==> config.mk <==
export PLATFORM = asap7
export DESIGN_NAME = pc_sequencer
export DESIGN_NICKNAME = d
export VERILOG_FILES = /design/src/rtl/pc_sequencer.sv
export SDC_FILE = /design/constraint.sdc
export NUM_CORES = 1
export LEC_CHECK = 0
export ABC_AREA = 1
export BUFFER_PORTS_ARGS = -buffer_cell BUFx4_ASAP7_75t_R
export CAP_MARGIN = 15
export CORE_UTILIZATION = 55
export CORNER = WC
export CTS_CLUSTER_SIZE = 12
export DETAILED_ROUTE_END_ITERATION = 8
export GPL_TIMING_DRIVEN = 0
export PLACE_DENSITY = 0.76
export SKIP_CTS_REPAIR_TIMING = 1
export SLEW_MARGIN = 30
export SYNTH_ARGS = -nofsm -noshare
export SYNTH_HDL_FRONTEND = slang
export SYNTH_SLANG_ARGS = --single-unit
==> constraint.sdc <==
# times in ps, capacitances in fF
create_clock -name clock -period 600 [get_ports clock]
set_input_delay 30 -clock clock [delete_from_list [all_inputs] [get_ports clock]]
set_output_delay 30 -clock clock [all_outputs]
set_load 1 [all_outputs]
==> src/rtl/pc_sequencer.sv <==
// Program-counter sequencer for the instruction-fetch front end.
// Supports increment, jump, timed delay, call/return through a hardware
// return-address stack, and halt. It also has stall control and sticky
// overflow/underflow flags.
module pc_sequencer #(
    parameter int                ADDR_W      = 20,
    parameter int                DELAY_W     = 10,
    parameter int                STACK_DEPTH = 8,
    parameter logic [ADDR_W-1:0] RESET_ADDR  = '0,
    localparam int               SW          = $clog2(STACK_DEPTH + 1)
) (
    input  logic               clock,
    input  logic               reset,
    input  logic [2:0]         cmd,
    input  logic [ADDR_W-1:0]  new_address,
    input  logic [DELAY_W-1:0] delay_cycles,
    input  logic               stall,
    output logic [ADDR_W-1:0]  address,
    output logic               busy,
    output logic               halted,
    output logic [SW-1:0]      stack_count,
    output logic               overflow,
    output logic               underflow
);

    localparam int          IW         = (STACK_DEPTH > 1) ? $clog2(STACK_DEPTH) : 1;
    localparam logic [SW-1:0] FULL_COUNT = SW'(STACK_DEPTH);

    typedef enum logic [1:0] {
        ST_RUN,
        ST_WAIT,
        ST_HALT
    } state_t;

    typedef enum logic [2:0] {
        CMD_HOLD  = 3'd0,
        CMD_INC   = 3'd1,
        CMD_JUMP  = 3'd2,
        CMD_DELAY = 3'd3,
        CMD_CALL  = 3'd4,
        CMD_RET   = 3'd5,
        CMD_HALT  = 3'd6,
        CMD_RSVD  = 3'd7
    } cmd_t;

    state_t             state, state_n;
    logic [ADDR_W-1:0]  addr_n;
    logic [DELAY_W-1:0] delay_count, delay_count_n;
    logic [SW-1:0]      count_n;
    logic               overflow_n, underflow_n;
    logic               push;
    logic [ADDR_W-1:0]  addr_inc;
    logic [IW-1:0]      push_idx, pop_idx;
    logic [ADDR_W-1:0]  stack_mem [STACK_DEPTH];

    assign addr_inc = address + ADDR_W'(1);
    assign push_idx = IW'(stack_count);
    assign pop_idx  = IW'(stack_count - SW'(1));
    assign busy     = (state == ST_WAIT);
    assign halted   = (state == ST_HALT);

    // State register: reset beats stall, stall freezes everything.
    always_ff @(posedge clock) begin
        // NOTE: sequential state uses non-blocking assignments only, so every
        // register samples the values from before this edge.
        if (reset) begin
            state       <= ST_RUN;
            address     <= RESET_ADDR;
            delay_count <= '0;
            stack_count <= '0;
            overflow    <= 1'b0;
            underflow   <= 1'b0;
        end else begin
            state       <= state_n;
            address     <= addr_n;
            delay_count <= delay_count_n;
            stack_count <= count_n;
            overflow    <= overflow_n;
            underflow   <= underflow_n;
        end
    end

    // Return-address storage: written on an accepted CALL.
    always_ff @(posedge clock) begin
        // NOTE: the stack array has no reset. stack_count alone defines
        // which entries are valid, so the storage can map onto plain RAM.
        if (!reset && push) begin
            stack_mem[push_idx] <= addr_inc;
        end
    end

    // Next-state and command decode.
    always_comb begin
        // NOTE: every output of this block gets a default first, so no path
        // leaves a value unassigned and no latch is inferred.
        state_n       = state;
        addr_n        = address;
        delay_count_n = delay_count;
        count_n       = stack_count;
        overflow_n    = overflow;
        underflow_n   = underflow;
        push          = 1'b0;

        if (!stall) begin
            case (state)
                ST_RUN: begin
                    case (cmd_t'(cmd))
                        CMD_INC:  addr_n = addr_inc;
                        CMD_JUMP: addr_n = new_address;
                        CMD_DELAY: begin
                            if (delay_cycles == '0) begin
                                addr_n = addr_inc;
                            end else begin
                                delay_count_n = delay_cycles;
                                state_n       = ST_WAIT;
                            end
                        end
                        CMD_CALL: begin
                            if (stack_count == FULL_COUNT) begin
                                overflow_n = 1'b1;
                            end else begin
                                push    = 1'b1;
                                count_n = stack_count + SW'(1);
                                addr_n  = new_address;
                            end
                        end
                        CMD_RET: begin
                            if (stack_count == '0) begin
                                underflow_n = 1'b1;
                            end else begin
                                addr_n  = stack_mem[pop_idx];
                                count_n = stack_count - SW'(1);
                            end
                        end
                        CMD_HALT: state_n = ST_HALT;
                        default:  ;
                    endcase
                end
                ST_WAIT: begin
                    // cmd is ignored. The edge that sees the counter at 1
                    // finishes the delay and advances the PC.
                    delay_count_n = delay_count - DELAY_W'(1);
                    if (delay_count == DELAY_W'(1)) begin
                        addr_n  = addr_inc;
                        state_n = ST_RUN;
                    end
                end
                default: ;
            endcase
        end
    end

endmodule

==> impl_metrics.tcl, run 1 <==
set metrics [dict create \
    numCtsBuffers 17 \
    timing.final.max_slew_violations 0 \
    fin_cells 1589 \
    crit_start "state[1]" \
    path_common_cell "BUFx2" \
    grt_max_degree 22 \
    critPathBufInv 4 \
    die_w_um 19.0 \
    htree_levels 4 \
    firstDrtPassIters 4 \
    crit_end "busy" \
    tns_ps 0 \
    slew_headroom_pct 57.6 \
    syn_area_per_cell_um2 0.121 \
    skew_ps 10.0 \
    dieArea_um2 363 \
    clock_latency_ps 131 \
    grtUsagem4_pct 2.20 \
    critPathArrivalTime_ps 549 \
    hold_viol 0 \
    worstSetupPathType "reg -> out" \
    rows 62 \
    gp_congestion 0.576 \
    cp-end-kind "primary output" \
    cts-root-buf "BUFx4" \
    worstPathMaxFanout 10 \
    placed_cells 1512 \
    cts_sinks 198 \
    final_common_cell "INVx1" \
    tritoncts "done" \
    final.period_utilization_pct 96.5 \
    drt_iter0_drc 223 \
    path_cells "INVx1, NOR2x1, BUFx2, BUFx2, BUFx4" \
    ys_seq_area_share_pct 36.1 \
    ant_nets 0 \
    postSynthNetCount 1361 \
    start_util_pct 56.1 \
    n_antenna_cell 0 \
    track_usage_pct 11.9 \
    max-cap-violations 0 \
    route.detailed.drc 0 \
    die_h_um 19.0 \
    holdCritPathClass "in -> reg" \
    vias_per_cell 7.16 \
    cp_top_family "buffers and inverters" \
    final_cell_mix "226 x INVx1, 205 x NOR2x1, 198 x DFFHQNx1, 170 x AO21x1, 100 x AOI21x1" \
    r2r-end "address[18]" \
    core-area_um2 285 \
    tightest_slew_ps 136 \
    outcome "finished clean" \
    ys_ff_latch 198 \
    grt_pass1_wl_mm 5.38 \
    grt_overflow 0 \
    p_per_area_mw_per_mm2 4090 \
    syn_area_um2 160 \
    peakVddDrop_mv 2.23 \
    worstSetupPathDepth 5 \
    min_period_ps 579 \
    wl_per_cell_um 2.25 \
    ff2ff_setup_slack_ps 83 \
    clkTransAtPathRegs_ps 30 \
    num_vias 11381 \
    final_layout_size_suffix_gt1_share_pct 21.8 \
    setup_violations 0 \
    cp_slowest_stage_delay_ps 105 \
    totalWireLength_mm 3.57 \
    rsz0062_at_grt "false" \
    fmax_ghz 1.73 \
    synth_cell_types 34 \
    dp_hpwl_mm 2.65 \
    cp-start-kind "flip-flop" \
    port_buffers 63 \
    n_fill_cell 1451 \
    area.growth.synth_to_final_pct 13.3 \
    num-nets-final 1488 \
    ff2ff_path_depth 9 \
    grtUsagem2_pct 28.8 \
    cp_slowest_cell "DFFHQNx1" \
    io_pins 64 \
    required_ps 570 \
    synthCells 1325 \
    grt-busiest-layer "M2" \
    leakagePower_nw 2350 \
    ys.warnings.count 1 \
    cts_buffer_depth 2 \
    grt_pass1_vias 10099 \
    use_m3_pct 24.6 \
    r2r-start "state[1]" \
]
-- kinds of logic after synthesis --
kind of cell	synth area share (%)
and+or+nand+nor	21.6
xor gates and xnor gates	1.71
AOI/OAI and AO/OA	29.5
buffers and inverters	11.1
DFF	36.1
-- state kept, by name (all words and copies together), names as in the netlist --
signal	flops
underflow	1
overflow	1
delay_count	10
address	20
state	2
stack_mem	160
stack_count	4
-- how the worst min path moves through the flow --
| stage | from | end | slack (ps) | cells after the start |
|---|---|---|---|---|
| final | reset | stack_count[1] | 6 | 4 |
| after global routing | new_address[12] | address[12] | 0.2 | 6 |
| after CTS | delay_cycles[6] | delay_count[6] | -57 | 3 |
| after detailed placement | delay_cycles[6] | delay_count[6] | 85 | 3 |
| after global placement | delay_cycles[6] | delay_count[6] | 83 | 3 |
| after floorplan | delay_cycles[6] | delay_count[6] | 42 | 2 |
-- metrics by stage --
| step | power [W] | instance area [µm²] | hold slack (ps) | utilization (%) | setup WS, ps |
|---|---|---|---|---|---|
| finish | 0.000741 | 181 | 6.06 | 63.6 | 21.2 |
| global route | 0.000756 | 181 | 0.211 | 63.6 | 0.237 |
| CTS | 0.000737 | 178 | -57.1 | 62.4 | 23.1 |
| detailed placement | 0.000481 | 170 | 84.9 | 59.7 | 88.6 |
| global placement | 0.000480 | 170 | 83.4 | 59.7 | 90.3 |
| floorplan | 0.000453 | 160 | 41.7 | - | 150 |
-- layout make-up --
type                    instances  area (µm²)  share of cell area (%)
plain buffers                  71        6.77                    3.74
flip-flops and latches        198        57.7                    31.9
well taps                     124        3.62                    2.00
inverters                     243        10.9                    6.02
repair buffers                108        9.71                    5.36
clock inverters                13        4.04                    2.23
clock buffers                  19        3.92                    2.17
multi-input cells             813        84.4                    46.6
-- power by group --
group | internal (W) | switching [W] | leakage, nW
Sequential | 0.000329 | 0.00000825 | 573
Clock | 0.000126 | 0.000140 | 118
Combinational | 0.0000543 | 0.0000813 | 1660
-- Yosys cell counts --
master | count | area [µm²]
AND2x2 | 34 | 2.97
AND2x4 | 2 | 0.292
AND3x1 | 7 | 0.612
AND3x2 | 2 | 0.204
AND4x1 | 2 | 0.204
AO21x1 | 170 | 14.9
AO21x2 | 2 | 0.204
AOI211x1 | 3 | 0.525
AOI21x1 | 100 | 11.7
AOI22x1 | 79 | 11.5
BUFx12f | 1 | 0.262
BUFx2 | 34 | 2.48
BUFx3 | 19 | 1.66
BUFx4f | 4 | 0.467
BUFx6f | 13 | 1.90
DFFHQNx1 | 198 | 57.7
INVx1 | 226 | 9.89
INVx2 | 15 | 0.875
INVx3 | 2 | 0.146
NAND2x1 | 79 | 6.91
NAND2x2 | 4 | 0.583
NAND3x1 | 9 | 1.44
NAND3x2 | 1 | 0.292
NOR2x1 | 205 | 17.9
NOR2x2 | 10 | 1.46
NOR3x1 | 6 | 0.962
OA21x2 | 17 | 1.74
OA22x2 | 1 | 0.146
OAI21x1 | 55 | 6.42
OR2x2 | 1 | 0.0875
OR3x1 | 6 | 0.525
OR4x2 | 1 | 0.117
XNOR2x2 | 1 | 0.160
XOR2x2 | 16 | 2.57
-- routing by layer --
metal / share of wire, % / wire length (µm) / vias up
M1: - / - / 4472
M2: 39 / 1400 / 6223
M3: 50 / 1780 / 616
M4: 9.1 / 326 / 64
M5: 1.9 / 68 / 4
M6: 0 / 0 / 2
M7: 0.028 / 1 / -
-- tightest hold or removal path: cells and delay by family --
kind | cells | cell delay [ps]
AO/OA/AOI/OAI | 1 | 25
buffers and inverters | 3 | 103
No activity file was read; power rests on OpenSTA's default activity.
==> run 2, diff against run 1 <==
--- a/config.mk
+++ b/config.mk
@@ -8,12 +8,12 @@
 export ABC_AREA = 1
 export BUFFER_PORTS_ARGS = -buffer_cell BUFx4_ASAP7_75t_R
 export CAP_MARGIN = 15
-export CORE_UTILIZATION = 55
+export CORE_UTILIZATION = 62
 export CORNER = WC
 export CTS_CLUSTER_SIZE = 12
 export DETAILED_ROUTE_END_ITERATION = 8
 export GPL_TIMING_DRIVEN = 0
-export PLACE_DENSITY = 0.76
+export PLACE_DENSITY = 0.84
 export SKIP_CTS_REPAIR_TIMING = 1
 export SLEW_MARGIN = 30
 export SYNTH_ARGS = -nofsm -noshare
==> impl_metrics.tcl, run 2 (synthesis results as in run 1) <==
set metrics [dict create \
    critPathArrivalTime_ps 543 \
    max-cap-violations 0 \
    die_w_um 18.1 \
    grt_pass1_vias 10380 \
    top_regs "stack_mem (160), address (20), delay_count (10)" \
    n_fill_cell 1284 \
    htree_levels 4 \
    grt_overflow 0 \
    top_register "stack_mem" \
    grt_pass1_wl_mm 5.34 \
    r2r-end "address[18]" \
    skew_ps 11.2 \
    cts-root-buf "BUFx4" \
    die_h_um 18.1 \
    setup_violations 0 \
    cts_sinks 198 \
    ff2ff_path_depth 9 \
    setup_ws_ps 27.0 \
    clock_latency_ps 129 \
    gp_congestion 0.583 \
    route.detailed.drc 0 \
    tritoncts "done" \
    cp-end-kind "primary output" \
    dp_slack_ps 84.9 \
    ff2ff_setup_slack_ps 77 \
    drt_iter0_drc 219 \
    crit_start "state[1]" \
    num-nets-final 1480 \
    start_util_pct 62.8 \
    largest_reg_flops 160 \
    vias_per_cell 7.31 \
    dieArea_um2 326 \
    peakVddDrop_mv 2.31 \
    p_per_area_mw_per_mm2 4080 \
    tightest_slew_ps 144 \
    min_to "underflow" \
    num_vias 11511 \
    core-area_um2 255 \
    area.growth.synth_to_final_pct 12.0 \
    cts_buffer_depth 2 \
    grt_max_degree 20 \
    ant_nets 0 \
    final.period_utilization_pct 95.5 \
    n_antenna_cell 0 \
    required_ps 570 \
    timing.final.max_slew_violations 0 \
    min_period_ps 573 \
    rsz0062_at_grt "false" \
    seqCellArea_um2 57.7 \
    wl_m4_um 367 \
    numCtsBuffers 17 \
    fmax_ghz 1.75 \
    tns_ps 0 \
    dr_wl_m3_mm 1.81 \
    io_pins 64 \
    r2r-start "state[1]" \
    hold_viol 0 \
    holdCritPathClass "in -> reg" \
    leakagePower_nw 2340 \
    worstSetupPathType "reg -> out" \
    track_usage_pct 12.9 \
    rows 59 \
    final_common_cell "INVx1" \
    hold_path_depth 5 \
    multi_input_area_um2 84.4 \
    worstPathMaxFanout 10 \
    slew_headroom_pct 55.0 \
    firstDrtPassIters 4 \
    cp-start-kind "flip-flop" \
    final_layout_size_suffix_gt1_share_pct 21.4 \
    clkTransAtPathRegs_ps 31 \
    final_cell_mix "226 x INVx1, 205 x NOR2x1, 198 x DFFHQNx1, 170 x AO21x1, 100 x AOI21x1" \
    highest_layer "M5" \
    totalWireLength_mm 3.50 \
    wl_m2_mm 1.27 \
    dp_hpwl_mm 2.63 \
    hold_start "stall" \
    wl_per_cell_um 2.22 \
    outcome "finished clean" \
    port_buffers 63 \
]
==> run 2: through the flow <==
step	util (%)	power, W	hold slack (ps)	cells	cell area (µm²)
3_3_place_gp	66.6	0.000480	83.4	1506	170
6_report	70.3	0.000731	2.46	1575	179
4_1_cts	69.2	0.000725	-53.5	1538	176
5_1_grt	70.3	0.000743	0.779	1575	179
3_5_place_dp	66.6	0.000481	84.6	1506	170
2_1_floorplan	-	0.000453	41.7	1325	160
==> run 2: final cells by class <==
| type | instances | area share [%] |
|---|---|---|
| multi-input combinational | 813 | 47.2 |
| timing repair buffer | 100 | 5.10 |
| sequential | 198 | 32.3 |
| clock buffer | 20 | 2.35 |
| buffer | 71 | 3.78 |
| clock inverter | 12 | 1.34 |
| inverter | 243 | 6.09 |
| tap | 118 | 1.92 |
==> run 2: power by group <==
group	switching, W	internal [W]
combinational	0.0000814	0.0000537
clock	0.000127	0.000129
sequential	0.00000831	0.000329
total	0.000217	0.000511
==> run 2: how the worst max path moves through the flow <==
stage	to	slack [ps]	cells past startpoint
2_1_floorplan	address[18]	150	9
3_3_place_gp	address[18]	90	9
3_5_place_dp	address[18]	85	9
4_1_cts	busy	24	5
5_1_grt	busy	1	5
6_report	busy	27	5
==> run 2: layer usage <==
metal  global-route usage [%]  vias up
M1                          -     4456
M2                       30.2     6276
M3                       27.7      713
M4                       2.64       66
M5                       2.17        0
M6                          0        0
M7                          0        -
==> run 2: critical path, stage by stage, from the launching register on <==
cell and delay, ps:
DFFHQNx1 104, INVx1 36, NOR2x1 55, BUFx2 75, BUFx2 82, BUFx4 61
==> run 3, diff against run 2 <==
--- a/config.mk
+++ b/config.mk
@@ -14,6 +14,7 @@
 export DETAILED_ROUTE_END_ITERATION = 8
 export GPL_TIMING_DRIVEN = 0
 export PLACE_DENSITY = 0.84
+export REMOVE_ABC_BUFFERS = 1
 export SKIP_CTS_REPAIR_TIMING = 1
 export SLEW_MARGIN = 30
 export SYNTH_ARGS = -nofsm -noshare
==> impl_metrics.tcl, run 3 (synthesis results as in run 1) <==
set metrics [dict create \
    outcome "finished clean" \
    final_cell_mix "223 x INVx1, 203 x NOR2x1, 196 x DFFHQNx1, 170 x AO21x1, 100 x AOI21x1" \
    final.period_utilization_pct 97.4 \
    peakVddDrop_mv 2.07 \
    worstSetupPathType "reg -> reg" \
    area.growth.synth_to_final_pct 15.7 \
    numCtsBuffers 17 \
    tightest_slew_ps 198 \
    cts_buffer_depth 2 \
    setup_violations 0 \
    gp_congestion 0.538 \
    wl_per_cell_um 2.13 \
    cp-end-kind "flip-flop" \
    pwr-share-seq_pct 46.9 \
    track_usage_pct 12.6 \
    placed_cells 1525 \
    required_ps 704 \
    cp-start-kind "flip-flop" \
    worstPathMaxFanout 6 \
    grt-busiest-layer "M2" \
    p_per_area_mw_per_mm2 3910 \
    holdCritPathClass "in -> reg" \
    drt_iter0_drc 271 \
    max-cap-violations 0 \
    grtUsagem2_pct 28.1 \
    sw_frac_of_total_pct 30.7 \
    cts_sinks 198 \
    clock_latency_ps 133 \
    num_vias 11626 \
    fin_cells 1615 \
    tritoncts "done" \
    critPathArrivalTime_ps 689 \
    skew_ps 12.2 \
    largest_reg_flops 160 \
    path_cells "BUFx2, NOR2x2, BUFx3, BUFx6f, BUFx3, BUFx6f, BUFx6f, BUFx3, AOI22x1, AOI21x1, OAI21x1, AOI21x1, OAI21x1, AOI21x1" \
    port_buffers 63 \
    n_fill_cell 1138 \
    cts-root-buf "BUFx4" \
    use_m3_pct 27.2 \
    clock_power_share_pct 33.6 \
    top_regs "stack_mem (160), address (20), delay_count (10)" \
    n_antenna_cell 0 \
    core-area_um2 255 \
    rows 59 \
    vias_per_cell 7.20 \
    cp_top_family "buffers and inverters" \
    clkTransAtPathRegs_ps 33 \
    start_util_pct 62.8 \
    hold_viol 0 \
    power_frac_comb_pct 19.5 \
    p_int_w 0.000498 \
    netSwitchingPower_w 0.000222 \
    top_register "stack_mem" \
    dpl_cell_area_um2 173 \
    fmax_ghz 1.71 \
    grt_pass1_vias 10605 \
    ant_nets 0 \
    die_h_um 18.1 \
    route.detailed.drc 0 \
    min_period_ps 585 \
    power.total_w 0.000722 \
    die_w_um 18.1 \
    final_layout_size_suffix_gt1_share_pct 24.0 \
    grtUsagem4_pct 3.04 \
    grt_overflow 0 \
    critPathBufInv 7 \
    io_pins 64 \
    firstDrtPassIters 4 \
    dieArea_um2 326 \
    totalWireLength_mm 3.45 \
    timing.final.max_slew_violations 0 \
    cp_slowest_cell "DFFHQNx2" \
    grt_max_degree 42 \
    leakagePower_nw 2540 \
    rsz0062_at_grt "false" \
    cp_slowest_stage_delay_ps 110 \
    htree_levels 4 \
    design_area_um2 185 \
    dp_hpwl_mm 2.46 \
    utilization_pct 72.6 \
    slew_headroom_pct 38.0 \
    num-nets-final 1520 \
    grt_pass1_wl_mm 5.27 \
    final_common_cell "INVx1" \
]
[run 3: cell count changes in the layout (fill, tap and decap cells not counted), sizes merged]
cell,change
AND2,+2
CKINVDC,+3
BUF,+36
INV,-1
[run 3: worst paths after layout]
check,start,to,slack (ps),cells past startpoint
max,stack_count[0],address[1],15,14
min,reset,address[0],0.7,3
max reg2reg,stack_count[0],address[1],15,14
min reg2reg,delay_count[0],delay_count[0],92,1
[run 3: tightest hold or removal path: cells and delay by family]
kind / cells / cell delay [ps]
buffers and inverters: 2 / 93
AO/OA/AOI/OAI: 1 / 28
[run 3: area by class of cell]
class | count | area, µm² | area share, %
multi-input cells | 815 | 84.9 | 45.9
flip-flops and latches | 198 | 57.8 | 31.3
repair buffers | 209 | 21.0 | 11.3
inverters | 243 | 11.0 | 5.94
clock buffers | 18 | 3.48 | 1.89
well taps | 118 | 3.44 | 1.86
clock inverters | 14 | 3.31 | 1.79
[run 3: power groups by stage]
stage	Combinational [W]	Clock [W]	Sequential, W
after floorplan	0.000101	0	0.000349
after global placement	0.000128	0	0.000350
after detailed placement	0.000132	0	0.000350
after CTS	0.000133	0.000242	0.000339
after global routing	0.000148	0.000251	0.000339
final	0.000141	0.000243	0.000339
[run 3: metal layers]
layer  wire, µm  vias up
M7            0        -
M3         1800      742
M5           71        2
M1            -     4538
M4          435       76
M6            3        0
M2         1140     6268
[run 3: metrics by stage]
stage | setup TNS (ps) | hold WS, ps | setup slack, ps
final | 0 | 0.735 | 15.5
after floorplan | -20533 | 21.3 | -238
after detailed placement | -980 | 84.7 | -57.4
after global routing | 0 | -0.830 | 1.46
after CTS | -1138 | -54.9 | -67.9
after global placement | -49617 | 83.3 | -502
